### config.mk
export PLATFORM = asap7
export DESIGN_NAME = mdu_hilo
export DESIGN_NICKNAME = d
export VERILOG_FILES = /design/src/rtl/mdu_hilo.sv
export SDC_FILE = /design/constraint.sdc
export NUM_CORES = 1
export LEC_CHECK = 0
export ABC_AREA = 1
export ABC_CLOCK_PERIOD_IN_PS = 685
export BUFFER_PORTS_ARGS = -buffer_cell BUFx3_ASAP7_75t_R
export CELL_PAD_IN_SITES_DETAIL_PLACEMENT = 2
export CELL_PAD_IN_SITES_GLOBAL_PLACEMENT = 2
export CORE_MARGIN = 1
export CORE_UTILIZATION = 43
export CORNER = TC
export DETAILED_ROUTE_END_ITERATION = 16
export PLACE_DENSITY_LB_ADDON = 0.2
export SETUP_SLACK_MARGIN = 2.0
export SKIP_LAST_GASP = 1
export SYNTH_ARGS = -nofsm -noshare
export SYNTH_HDL_FRONTEND = slang
export SYNTH_SLANG_ARGS = --single-unit
### constraint.sdc
# times in ps, capacitances in fF
create_clock -name clk -period 685 [get_ports clk]
set_input_delay 34.25 -clock clk [delete_from_list [all_inputs] [get_ports clk]]
set_output_delay 34.25 -clock clk [all_outputs]
set_load 0.5 [all_outputs]
### src/rtl/mdu_hilo.sv
`timescale 1ns/1ps
`default_nettype none
// ============================================================================
// Module      : mdu_hilo
// Description : Iterative multiply/divide unit with architectural HI/LO
//               registers. Divide datapath is built only when MDU_DIV_EN is
//               defined; otherwise DIV/DIVU complete in one cycle as no-ops.
// Revision    : 1.0 - initial release
// ============================================================================
module mdu_hilo #(
    parameter int WIDTH = 32
) (
    input  logic             clk,
    input  logic             rst_n,
    input  logic             Start,
    input  logic [2:0]       Op,
    input  logic [WIDTH-1:0] OperandA,
    input  logic [WIDTH-1:0] OperandB,
    output logic             Busy,
    output logic             Done,
    output logic [WIDTH-1:0] Hi,
    output logic [WIDTH-1:0] Lo
);

    localparam logic [1:0] c_IDLE    = 2'd0;
    localparam logic [1:0] c_MUL     = 2'd1;
`ifdef MDU_DIV_EN
    localparam logic [1:0] c_DIV     = 2'd2;
`endif
    localparam logic [1:0] c_FINISH  = 2'd3;
    localparam logic [2:0] c_OP_MTHI = 3'b100;
    localparam logic [2:0] c_OP_MTLO = 3'b101;
    localparam logic [4:0] c_LAST    = 5'd31;

    logic [1:0]       r_state;
    logic [4:0]       r_count;
    logic             r_isDiv;
    logic             r_negQ;
    logic [WIDTH-1:0] r_addend;
    logic [WIDTH-1:0] r_accHi;
    logic [WIDTH-1:0] r_accLo;

    logic             w_negA;
    logic             w_negB;
    logic [WIDTH-1:0] w_absA;
    logic [WIDTH-1:0] w_absB;
    logic [WIDTH:0]   w_mulSum;
    logic [2*WIDTH-1:0] w_prod;
    logic [2*WIDTH-1:0] w_prodFix;

    // Op[0] marks the signed variants (MULT=001, DIV=011)
    assign w_negA    = Op[0] & OperandA[WIDTH-1];
    assign w_negB    = Op[0] & OperandB[WIDTH-1];
    assign w_absA    = w_negA ? -OperandA : OperandA;
    assign w_absB    = w_negB ? -OperandB : OperandB;
    assign w_mulSum  = {1'b0, r_accHi} + (r_accLo[0] ? {1'b0, r_addend} : '0);
    assign w_prod    = {r_accHi, r_accLo};
    assign w_prodFix = r_negQ ? -w_prod : w_prod;

`ifdef MDU_DIV_EN
    logic             r_negR;
    logic             r_divZero;
    logic [WIDTH:0]   w_partial;
    logic             w_fits;
    logic [WIDTH-1:0] w_diff;

    // Partial remainder never exceeds 2*divisor, so the low word of the
    // difference is exact whenever the trial subtraction succeeds.
    assign w_partial = {r_accHi, r_accLo[WIDTH-1]};
    assign w_fits    = (w_partial >= {1'b0, r_addend});
    assign w_diff    = w_partial[WIDTH-1:0] - r_addend;
`endif

    always_ff @(posedge clk or negedge rst_n) begin
        if (!rst_n) begin
            r_state   <= c_IDLE;
            r_count   <= '0;
            r_isDiv   <= 1'b0;
            r_negQ    <= 1'b0;
            r_addend  <= '0;
            r_accHi   <= '0;
            r_accLo   <= '0;
            Busy      <= 1'b0;
            Done      <= 1'b0;
            Hi        <= '0;
            Lo        <= '0;
`ifdef MDU_DIV_EN
            r_negR    <= 1'b0;
            r_divZero <= 1'b0;
`endif
        end else begin
            Done <= 1'b0;
            case (r_state)
                c_IDLE: begin
                    if (Start) begin
                        if (!Op[2]) begin
                            r_count <= '0;
                            r_isDiv <= Op[1];
                            r_negQ  <= w_negA ^ w_negB;
                            r_accHi <= '0;
                            Busy    <= 1'b1;
                            if (Op[1]) begin
                                r_addend <= w_absB;
                                r_accLo  <= w_absA;
`ifdef MDU_DIV_EN
                                r_negR    <= w_negA;
                                r_divZero <= (OperandB == '0);
                                r_state   <= c_DIV;
`else
                                r_state   <= c_FINISH;
`endif
                            end else begin
                                r_addend <= w_absA;
                                r_accLo  <= w_absB;
                                r_state  <= c_MUL;
                            end
                        end else if (Op == c_OP_MTHI) begin
                            Hi <= OperandA;
                        end else if (Op == c_OP_MTLO) begin
                            Lo <= OperandA;
                        end
                    end
                end
                c_MUL: begin
                    r_accHi <= w_mulSum[WIDTH:1];
                    r_accLo <= {w_mulSum[0], r_accLo[WIDTH-1:1]};
                    r_count <= r_count + 5'd1;
                    if (r_count == c_LAST) r_state <= c_FINISH;
                end
`ifdef MDU_DIV_EN
                c_DIV: begin
                    r_accHi <= w_fits ? w_diff : w_partial[WIDTH-1:0];
                    r_accLo <= {r_accLo[WIDTH-2:0], w_fits};
                    r_count <= r_count + 5'd1;
                    if (r_count == c_LAST) r_state <= c_FINISH;
                end
`endif
                c_FINISH: begin
`ifdef MDU_DIV_EN
                    if (r_isDiv) begin
                        Lo <= r_divZero ? '1 : (r_negQ ? -r_accLo : r_accLo);
                        Hi <= r_negR ? -r_accHi : r_accHi;
                    end else begin
                        {Hi, Lo} <= w_prodFix;
                    end
`else
                    // Without divide hardware a divide request leaves HI/LO alone
                    if (!r_isDiv) {Hi, Lo} <= w_prodFix;
`endif
                    Busy    <= 1'b0;
                    Done    <= 1'b1;
                    r_state <= c_IDLE;
                end
                default: r_state <= c_IDLE;
            endcase
        end
    end

endmodule
`default_nettype wire

; Word-level counts from Yosys, hierarchy flattened
; Cells that the tools add are included.
[word_totals]
register_bits = 171
out_inout_bits = 66
wordCells = 77
inputBits = 70
[classes]
n_eq_ne = 13
mux = 35
bitwise_logic = 4
n_reduce_logical = 9
addsub = 5
[op_table]
columns = operator, n
row1 = 32-bit 2-to-1 mux, 18
row2 = 32-bit one-hot mux with 2 select lines, 4
row3 = 64-bit 2-to-1 mux, 1
row4 = 32-bit negator, 2
row5 = 64-bit negator, 1
row6 = 32-bit by 32-bit adder with 33-bit output, 1
row7 = "2-bit inequality test, second input constant", 8
row8 = 3-bit AND reduction, 4
row9 = 5-bit 2-to-1 mux, 2
row10 = 5-bit one-hot mux with 2 select lines, 1
row11 = 2-bit 2-to-1 mux, 4
row12 = "3-bit == test, second input constant", 2
row13 = 6-bit AND reduction, 1
row14 = "5-bit by 1-bit adder with 5-bit output, second input constant", 1
row15 = "5-bit == test, second input constant", 1
row16 = 5-bit AND reduction, 1
row17 = 2-bit one-hot mux with 2 select lines, 1
row18 = 2-bit nonzero test, 2
row19 = 1-bit 2-to-1 mux, 3
row20 = 1-bit bitwise AND, 2
row21 = "2-bit by 1-bit == test with 1-bit output, second input constant", 1
row22 = "2-bit == test, second input constant", 1
row23 = 2-bit zero test, 1
row24 = 1-bit one-hot mux with 2 select lines, 1
row25 = 2 further kinds, 2

; Logic depth before layout (Yosys ltp)
; Gate-level depths: netlist of run 1.
[depth]
word_depth = 6
mapped_depth = 14
depth_no_buf = 12

; Worst setup path after synthesis of run 1
; No wires, ideal clock.
[synth_timing]
path_type = register to register
startpoint = reg r_accLo[0]
endpoint = reg r_accHi[21]
setup_time_ps = 23.4
t_required_ps = 661.6
t_arrival_ps = 343.5
path_slack_ps = 318.1
stages_incl_launch_ff = 14
path_cell_list = DFFASRHQNx1 > BUFx12f > BUFx6f > OR3x1 > INVx1 > FAx1 > INVx1 > NAND3x1 > AOI21x1 > NAND2x1 > NAND2x1 > AOI21x1 > AND2x2 > OAI21x1
[synth_between]
elab_chain_cells = 3
[synth_rtl]
columns = item, line
row1 = "start, declared", 41  ; logic [WIDTH-1:0] r_accLo;
row2 = "start signal, assigned", 104  ; r_accLo <= w_absA;
row3 = "start signal, assigned", 114  ; r_accLo <= w_absB;
row4 = "start signal, assigned", 126  ; r_accLo <= {w_mulSum[0], r_accLo[WIDTH-1:1]};
row5 = 32-bit 2-to-1 mux, 56  ; assign w_mulSum = {1'b0, r_accHi} + (r_accLo[0] ? {1'b0, r_addend} : '0);
row6 = 32-bit by 32-bit adder with 33-bit output, 56
row7 = 32-bit one-hot mux with 2 select lines, 93  ; case (r_state)
row8 = "end signal, assigned", 125  ; r_accHi <= w_mulSum[WIDTH:1];
row9 = "end, declared", 40  ; logic [WIDTH-1:0] r_accHi;
; No other way between the ends.
; A chain may end at the register's enable or synchronous reset.

; Worst setup path after layout of run 1
[layout_timing]
startpoint = reg r_accLo[0]
endpoint = reg r_accHi[27]
; Same word-level chain as after synthesis.

==> results of run 1 <==
-- cell type report --
class	instances	area, µm²	share of cell area (%)
Multi-Input combinational cell	1430	153	56.9
Sequential cell	171	64.8	24.0
Timing Repair Buffer	188	16.2	6.00
Inverter	349	15.5	5.73
Tie cell	171	7.48	2.77
Clock buffer	20	5.66	2.10
Tap cell	174	5.07	1.88
Clock inverter	11	1.66	0.616
-- critical path, cell delays in order, from the launching register on --
cell and delay [ps]:
DFFASRHQNx1 103, BUFx3 56, OR3x1 29, INVx1 19, FAx1 44, NOR2x1 31
OAI21x1 29, NOR2x1 19, OAI21x1 35, NOR2x2 22, OAI21x1 16, NAND2x1 12
OAI21x1 15
-- cells in the mapped netlist (2+ instances only) --
cell type and n:
NAND2x1 172, XNOR2x2 7, NOR2x2 20, OA22x2 5, NAND3x2 3, AO221x1 25
AO21x1 128, AND3x1 72, OR2x2 6, NAND3x1 26, AO32x1 35, OA211x2 3
BUFx2 71, NAND2x2 28, OAI22x1 5, AND4x1 17, INVx2 6, BUFx3 6
AO22x1 6, NOR3x1 18, DFFASRHQNx1 171, BUFx5 2, OR3x2 2, OA21x2 108
AND2x2 82, INVx1 342, AOI21x1 131, OAI21x1 164, AOI22x1 43, OR4x1 5
OR3x1 64, BUFx12f 3, XOR2x2 54, BUFx6f 4, NOR2x1 193
-- sequential cells by signal (all words and copies together) (netlist names), 2 cells and up --
name      flops
r_count       5
r_accHi      32
Hi           32
r_accLo      32
r_state       2
r_addend     32
Lo           32
-- cells by family (layout without fill, tap and decap cells) --
family	Yosys count	after routing	share of synthesized area, %
flip-flops	171	171	26.9
AO/OA/AOI/OAI	657	657	30.7
XOR/XNOR	63	63	4.21
buffers and inverters	435	568	9.44
AND/OR/NAND/NOR	709	709	28.7
other	1	171	0.0182
adder cells (fa/ha/maj)	1	1	0.0847
-- repair_timing --
item	4_1_cts	5_1_grt
hold endpoints to repair	125	3
hold buffers	34	2
endpoints found under the setup margin	0	0
-- through the flow --
stage / area, µm² / std cells / setup WS (ps)
after floorplan: 248 / 2207 / 318
after detailed placement: 260 / 2447 / 233
after CTS: 269 / 2512 / 232
after global routing: 270 / 2514 / 214
after global placement: 260 / 2447 / 246
final: 270 / 2514 / 229
-- power by group through the flow --
stage | Sequential (W) | Combinational [W] | Clock, W
floorplan | 0.000598 | 0.00133 | 0
global placement | 0.000672 | 0.00155 | 0
detailed placement | 0.000675 | 0.00158 | 0
CTS | 0.000670 | 0.00159 | 0.000327
global route | 0.000680 | 0.00166 | 0.000337
finish | 0.000676 | 0.00160 | 0.000326
-- layer usage --
| layer | vias up | share of wire, % |
|---|---|---|
| M4 | 166 | 7.8 |
| M3 | 1128 | 54 |
| M5 | 2 | 2.0 |
| M1 | 7159 | - |
| M6 | 0 | 0 |
| M2 | 11800 | 37 |
| M7 | - | 0 |
-- path summary, 6_finish.rpt --
check,start,cells past startpoint,to,slack [ps]
max reg2reg,r_accLo[0],12,r_accHi[27],229
max in group asynchronous,rst_n,5,r_state[0],470
min in group asynchronous,rst_n,4,Hi[6],0.7
min,OperandA[28],4,Lo[28],0.5
min reg2reg,Lo[7],1,Lo[7],59
max,r_accLo[0],12,r_accHi[27],229
==> flow_metrics.tcl, run 1 <==
set metrics [dict create \
    status "completed" \
    drtAntennaViolNets 0 \
    die_y_um 25.7 \
    io_pins 136 \
    power_frac_seq_pct 26.0 \
    grt_util_all_layers_pct 14.9 \
    dr_wl_m4_um 650 \
    critPathCaptureType "flop" \
    final_hold_viol_count 0 \
    crit_fanout 19 \
    drt_iter0_markers 447 \
    syn-instance-count 2037 \
    finalHoldWorstSlack_ps 0.517 \
    hold_path.class "in2reg" \
    areaGrowthSynthToFinish_pct 11.9 \
    ctsHtreeMaxLevel 4 \
    p_int_w 0.00131 \
    cts_resized 0 \
    worst_pin_slew_ps 302 \
    syn_area_per_cell_um2 0.118 \
    first_pass_iters 5 \
    grt_pass1_wl_mm 11.9 \
    gp_congestion 0.599 \
    power_per_cell_area_nw_per_um2 9640 \
    cts_buffers 17 \
    final-setup-viol-count 0 \
    drv_slew 0 \
    drive_gt1_share_pct 23.5 \
    async_reset_ff_share_pct 100 \
    std_cell_rows 87 \
    p_leak_nw 197 \
    period_needed_ps 456 \
    yosysUniqueCellTypes 45 \
    die_area_um2 659 \
    cp.arrival_ps 519 \
    power.switching_w 0.00129 \
    fillers 3886 \
    dr_wl_m3_mm 4.44 \
    busiest_layer "M3" \
    cts.clk_slew.worst_paths_ps 15 \
    fin_worst_skew_ps 14.6 \
    synthFlopType "DFFASRHQNx1" \
    synth-seq-area-share_pct 26.9 \
    wirelength_mm 8.29 \
    routed-via-count 20300 \
    insertion_delay_ps 94 \
    worstSetupPathType "reg2reg" \
    dieWidth_um 25.7 \
    layout_commonest_cell "INVx1" \
    m3_usage_pct 33.4 \
    vdd_drop_max_mv 2.87 \
    finalSetupTns_ps 0 \
    final_cell_mix "340 x INVx1, 193 x NOR2x1, 172 x NAND2x1" \
    synth_top_cell_by_area "DFFASRHQNx1" \
    m2_usage_pct 32.7 \
    comb_power_share_pct 61.4 \
    drc 0 \
    grtUsagem4_pct 3.32 \
    min_period_over_period_pct 66.6 \
    cap_violations 0 \
    rsz0062_at_grt "false" \
    clock.fmax_ghz 2.19 \
    grt_start_max_net_pins 84 \
    wire_per_inst_um 3.30 \
    vias_per_cell 8.06 \
    cts_tree "built" \
    start_util_pct 43.5 \
    clkSinkCount 171 \
    postCtsSetupBuffers 0 \
    yosys_warnings 1 \
    diodes 0 \
    wirelength_m2_mm 3.03 \
    relSlewSlack_pct 5.58 \
    grt_overflow 0 \
    clkPwrFrac_pct 12.6 \
    final_nets 2399 \
    cp-start-kind "flop" \
    swShare_pct 49.7 \
    ys_ff_latch 171 \
    core-area_um2 554 \
    synth_area_leaders "DFFASRHQNx1 27%, OAI21x1 7.9%, NOR2x1 7.0%" \
    finish.utilization_pct 48.6 \
    cts_buffer_depth 2 \
    cts_root_buf "BUFx8" \
    cp.required_ps 748 \
    synth.cell_area_um2 241 \
    synth_top_area_share_pct 26.9 \
    finalPower_w 0.00260 \
    grt_pass1_vias 18900 \
    placement.io_buffers 135 \
    place_hpwl_mm 6.68 \
]
No activity file was read; power rests on OpenSTA's default activity.
==> run 2: changes to the inputs <==
ABC_CLOCK_PERIOD_IN_PS = 401   (was 685)
CORE_UTILIZATION = 36   (was 43)
clock period = 401 ps   (was 685 ps; I/O delays follow)
==> run 2 against run 1 <==
Sequential power grew 63%. Maximum frequency increased by 17%. Global-route usage down 1.2 points. Setup slack lost 220 ps. Critical path type unchanged.
==> flow_metrics.tcl, run 2 (synthesized netlist as in run 1, its figures left out) <==
set metrics [dict create \
    grt_pass1_wl_mm 12.6 \
    power.switching_w 0.00232 \
    r2r_end "r_accHi[21]" \
    clkPwrFrac_pct 13.0 \
    routed-via-count 21000 \
    post_dp_cell_area_um2 268 \
    fin_ws_ps 11.6 \
    min_to "r_addend[24]" \
    m2_usage_pct 32.4 \
    cp.required_ps 462 \
    vias_per_cell 7.72 \
    drc 0 \
    gp_congestion 0.626 \
    worstHoldPathCells 5 \
    relSlewSlack_pct 46.8 \
    status "completed" \
    power_per_cell_area_nw_per_um2 16300 \
    final-setup-viol-count 0 \
    cts_root_buf "BUFx8" \
    grt_start_max_net_pins 90 \
    cp-start-kind "flop" \
    drive_gt1_share_pct 28.4 \
    grt_overflow 0 \
    placement.io_buffers 135 \
    cts_buffer_depth 2 \
    cts_buffers 17 \
    hold_start "OperandB[24]" \
    min_period_over_period_pct 97.1 \
    cts_tree "built" \
    insertion_delay_ps 87 \
    wirelength_mm 8.93 \
    power_frac_seq_pct 23.6 \
    fillers 4459 \
    first_pass_iters 4 \
    start_util_pct 36.4 \
    diodes 0 \
    drtAntennaViolNets 0 \
    std_cell_rows 95 \
    die_y_um 27.9 \
    crit_fanout 38 \
    finalSetupTns_ps 0 \
    m3_usage_pct 27.8 \
    comb_power_share_pct 63.4 \
    final_nets 2544 \
    core-area_um2 662 \
    final_area_um2 287 \
    placed_cells 2575 \
    period_needed_ps 389 \
    ctsHtreeMaxLevel 4 \
    drv_slew 0 \
    areaGrowthSynthToFinish_pct 19.0 \
    rrSetupSlack_ps 12 \
    fin_worst_skew_ps 10.3 \
    cp.arrival_ps 450 \
    rsz0062_at_grt "false" \
    place_ws_ps 10.7 \
    swShare_pct 49.5 \
    hold_path.class "in2reg" \
    finalHoldWorstSlack_ps 4.33 \
    instances_no_fill 2724 \
    clock.fmax_ghz 2.57 \
    p_leak_nw 217 \
    final_cell_mix "339 x INVx1, 214 x BUFx3, 193 x NOR2x1" \
    ff2ff_path_depth 12 \
    busiest_layer "M2" \
    die_area_um2 777 \
    wire_per_inst_um 3.28 \
    io_pins 136 \
    grt_pass1_vias 19400 \
    drt_iter0_markers 455 \
    clkSinkCount 171 \
    vdd_drop_max_mv 6.33 \
    dieWidth_um 27.9 \
    layout_commonest_cell "INVx1" \
    grt_util_all_layers_pct 13.8 \
    r2r-start "r_accLo[0]" \
    grtUsagem4_pct 4.81 \
    critPathCaptureType "flop" \
    cap_violations 0 \
    p_int_w 0.00237 \
    worst_pin_slew_ps 170 \
    cts.clk_slew.worst_paths_ps 19 \
    final_hold_viol_count 0 \
    worstSetupPathType "reg2reg" \
    place_hpwl_mm 7.17 \
]
## run 2: changes by cell type in the layout (fill, tap and decap cells not counted), moves of 3 or more
cell / previous run / this run
INVx5: 3 / 0
CKINVDCx6p67: 0 / 3
BUFx6f: 4 / 9
OR3x2: 2 / 5
NAND2x2: 28 / 32
BUFx2: 38 / 105
BUFx3: 147 / 214
OR3x1: 64 / 61
NAND2x1: 172 / 168
CKINVDCx10: 0 / 4
INVx3: 3 / 0
## run 2: layout make-up
type                            count  area (µm²)  share of cell area, %
Clock buffer                       17        5.31                   1.85
Clock inverter                     15        4.26                   1.49
Inverter                          349        15.5                   5.40
Multi-Input combinational cell   1430         154                   53.6
Sequential cell                   171        64.8                   22.6
Tap cell                          238        6.94                   2.42
Tie cell                          171        7.48                   2.61
Timing Repair Buffer              333        28.8                   10.1
## run 2: how the worst max path moves through the flow
stage	endpoint	slack, ps	start	cells past startpoint
CTS	r_accHi[27]	6	r_accLo[0]	13
finish	r_accHi[21]	12	r_accLo[0]	12
global placement	r_accHi[28]	13	r_accLo[0]	12
floorplan	r_accHi[21]	34	r_accLo[0]	13
global route	r_accHi[21]	2	r_accLo[0]	12
detailed placement	r_accHi[27]	11	r_accLo[0]	13
## run 2: power by group through the flow
stage / clock network, W / logic, W / registers (W)
after floorplan: 0 / 0.00227 / 0.00102
after global placement: 0 / 0.00286 / 0.00111
after detailed placement: 0 / 0.00289 / 0.00111
after CTS: 0.000612 / 0.00293 / 0.00110
after global routing: 0.000629 / 0.00309 / 0.00112
final: 0.000609 / 0.00297 / 0.00110
## run 2: through the flow
stage	util, %	total power (W)
after floorplan	-	0.00330
after global placement	40.4	0.00396
after global routing	43.3	0.00484
final	43.3	0.00468
after detailed placement	40.4	0.00400
after CTS	43.0	0.00464
## run 2: metal layers
metal | up-vias | wire length (µm)
M4 | 118 | 960
M5 | 2 | 132
M3 | 1220 | 4320
M6 | 2 | 0
M2 | 12200 | 3510
M1 | 7452 | -
M7 | - | 1
## run 2: timing repair
action                     CTS  global route
hold buffers               100             6
setup buffers                0            10
hold endpoints to repair   162             9
setup endpoints to repair    0            18
## run 2: critical path: stages, from the launching register on
cell and delay [ps]:
DFFASRHQNx1 65, BUFx6f 29, BUFx10 32, OR3x1 45, NAND2x2 23, NOR2x2 21
NAND2x2 21, NOR2x1 17, NAND2x1 26, NAND2x1 23, AOI21x1 22, OAI21x1 14
OAI21x1 16
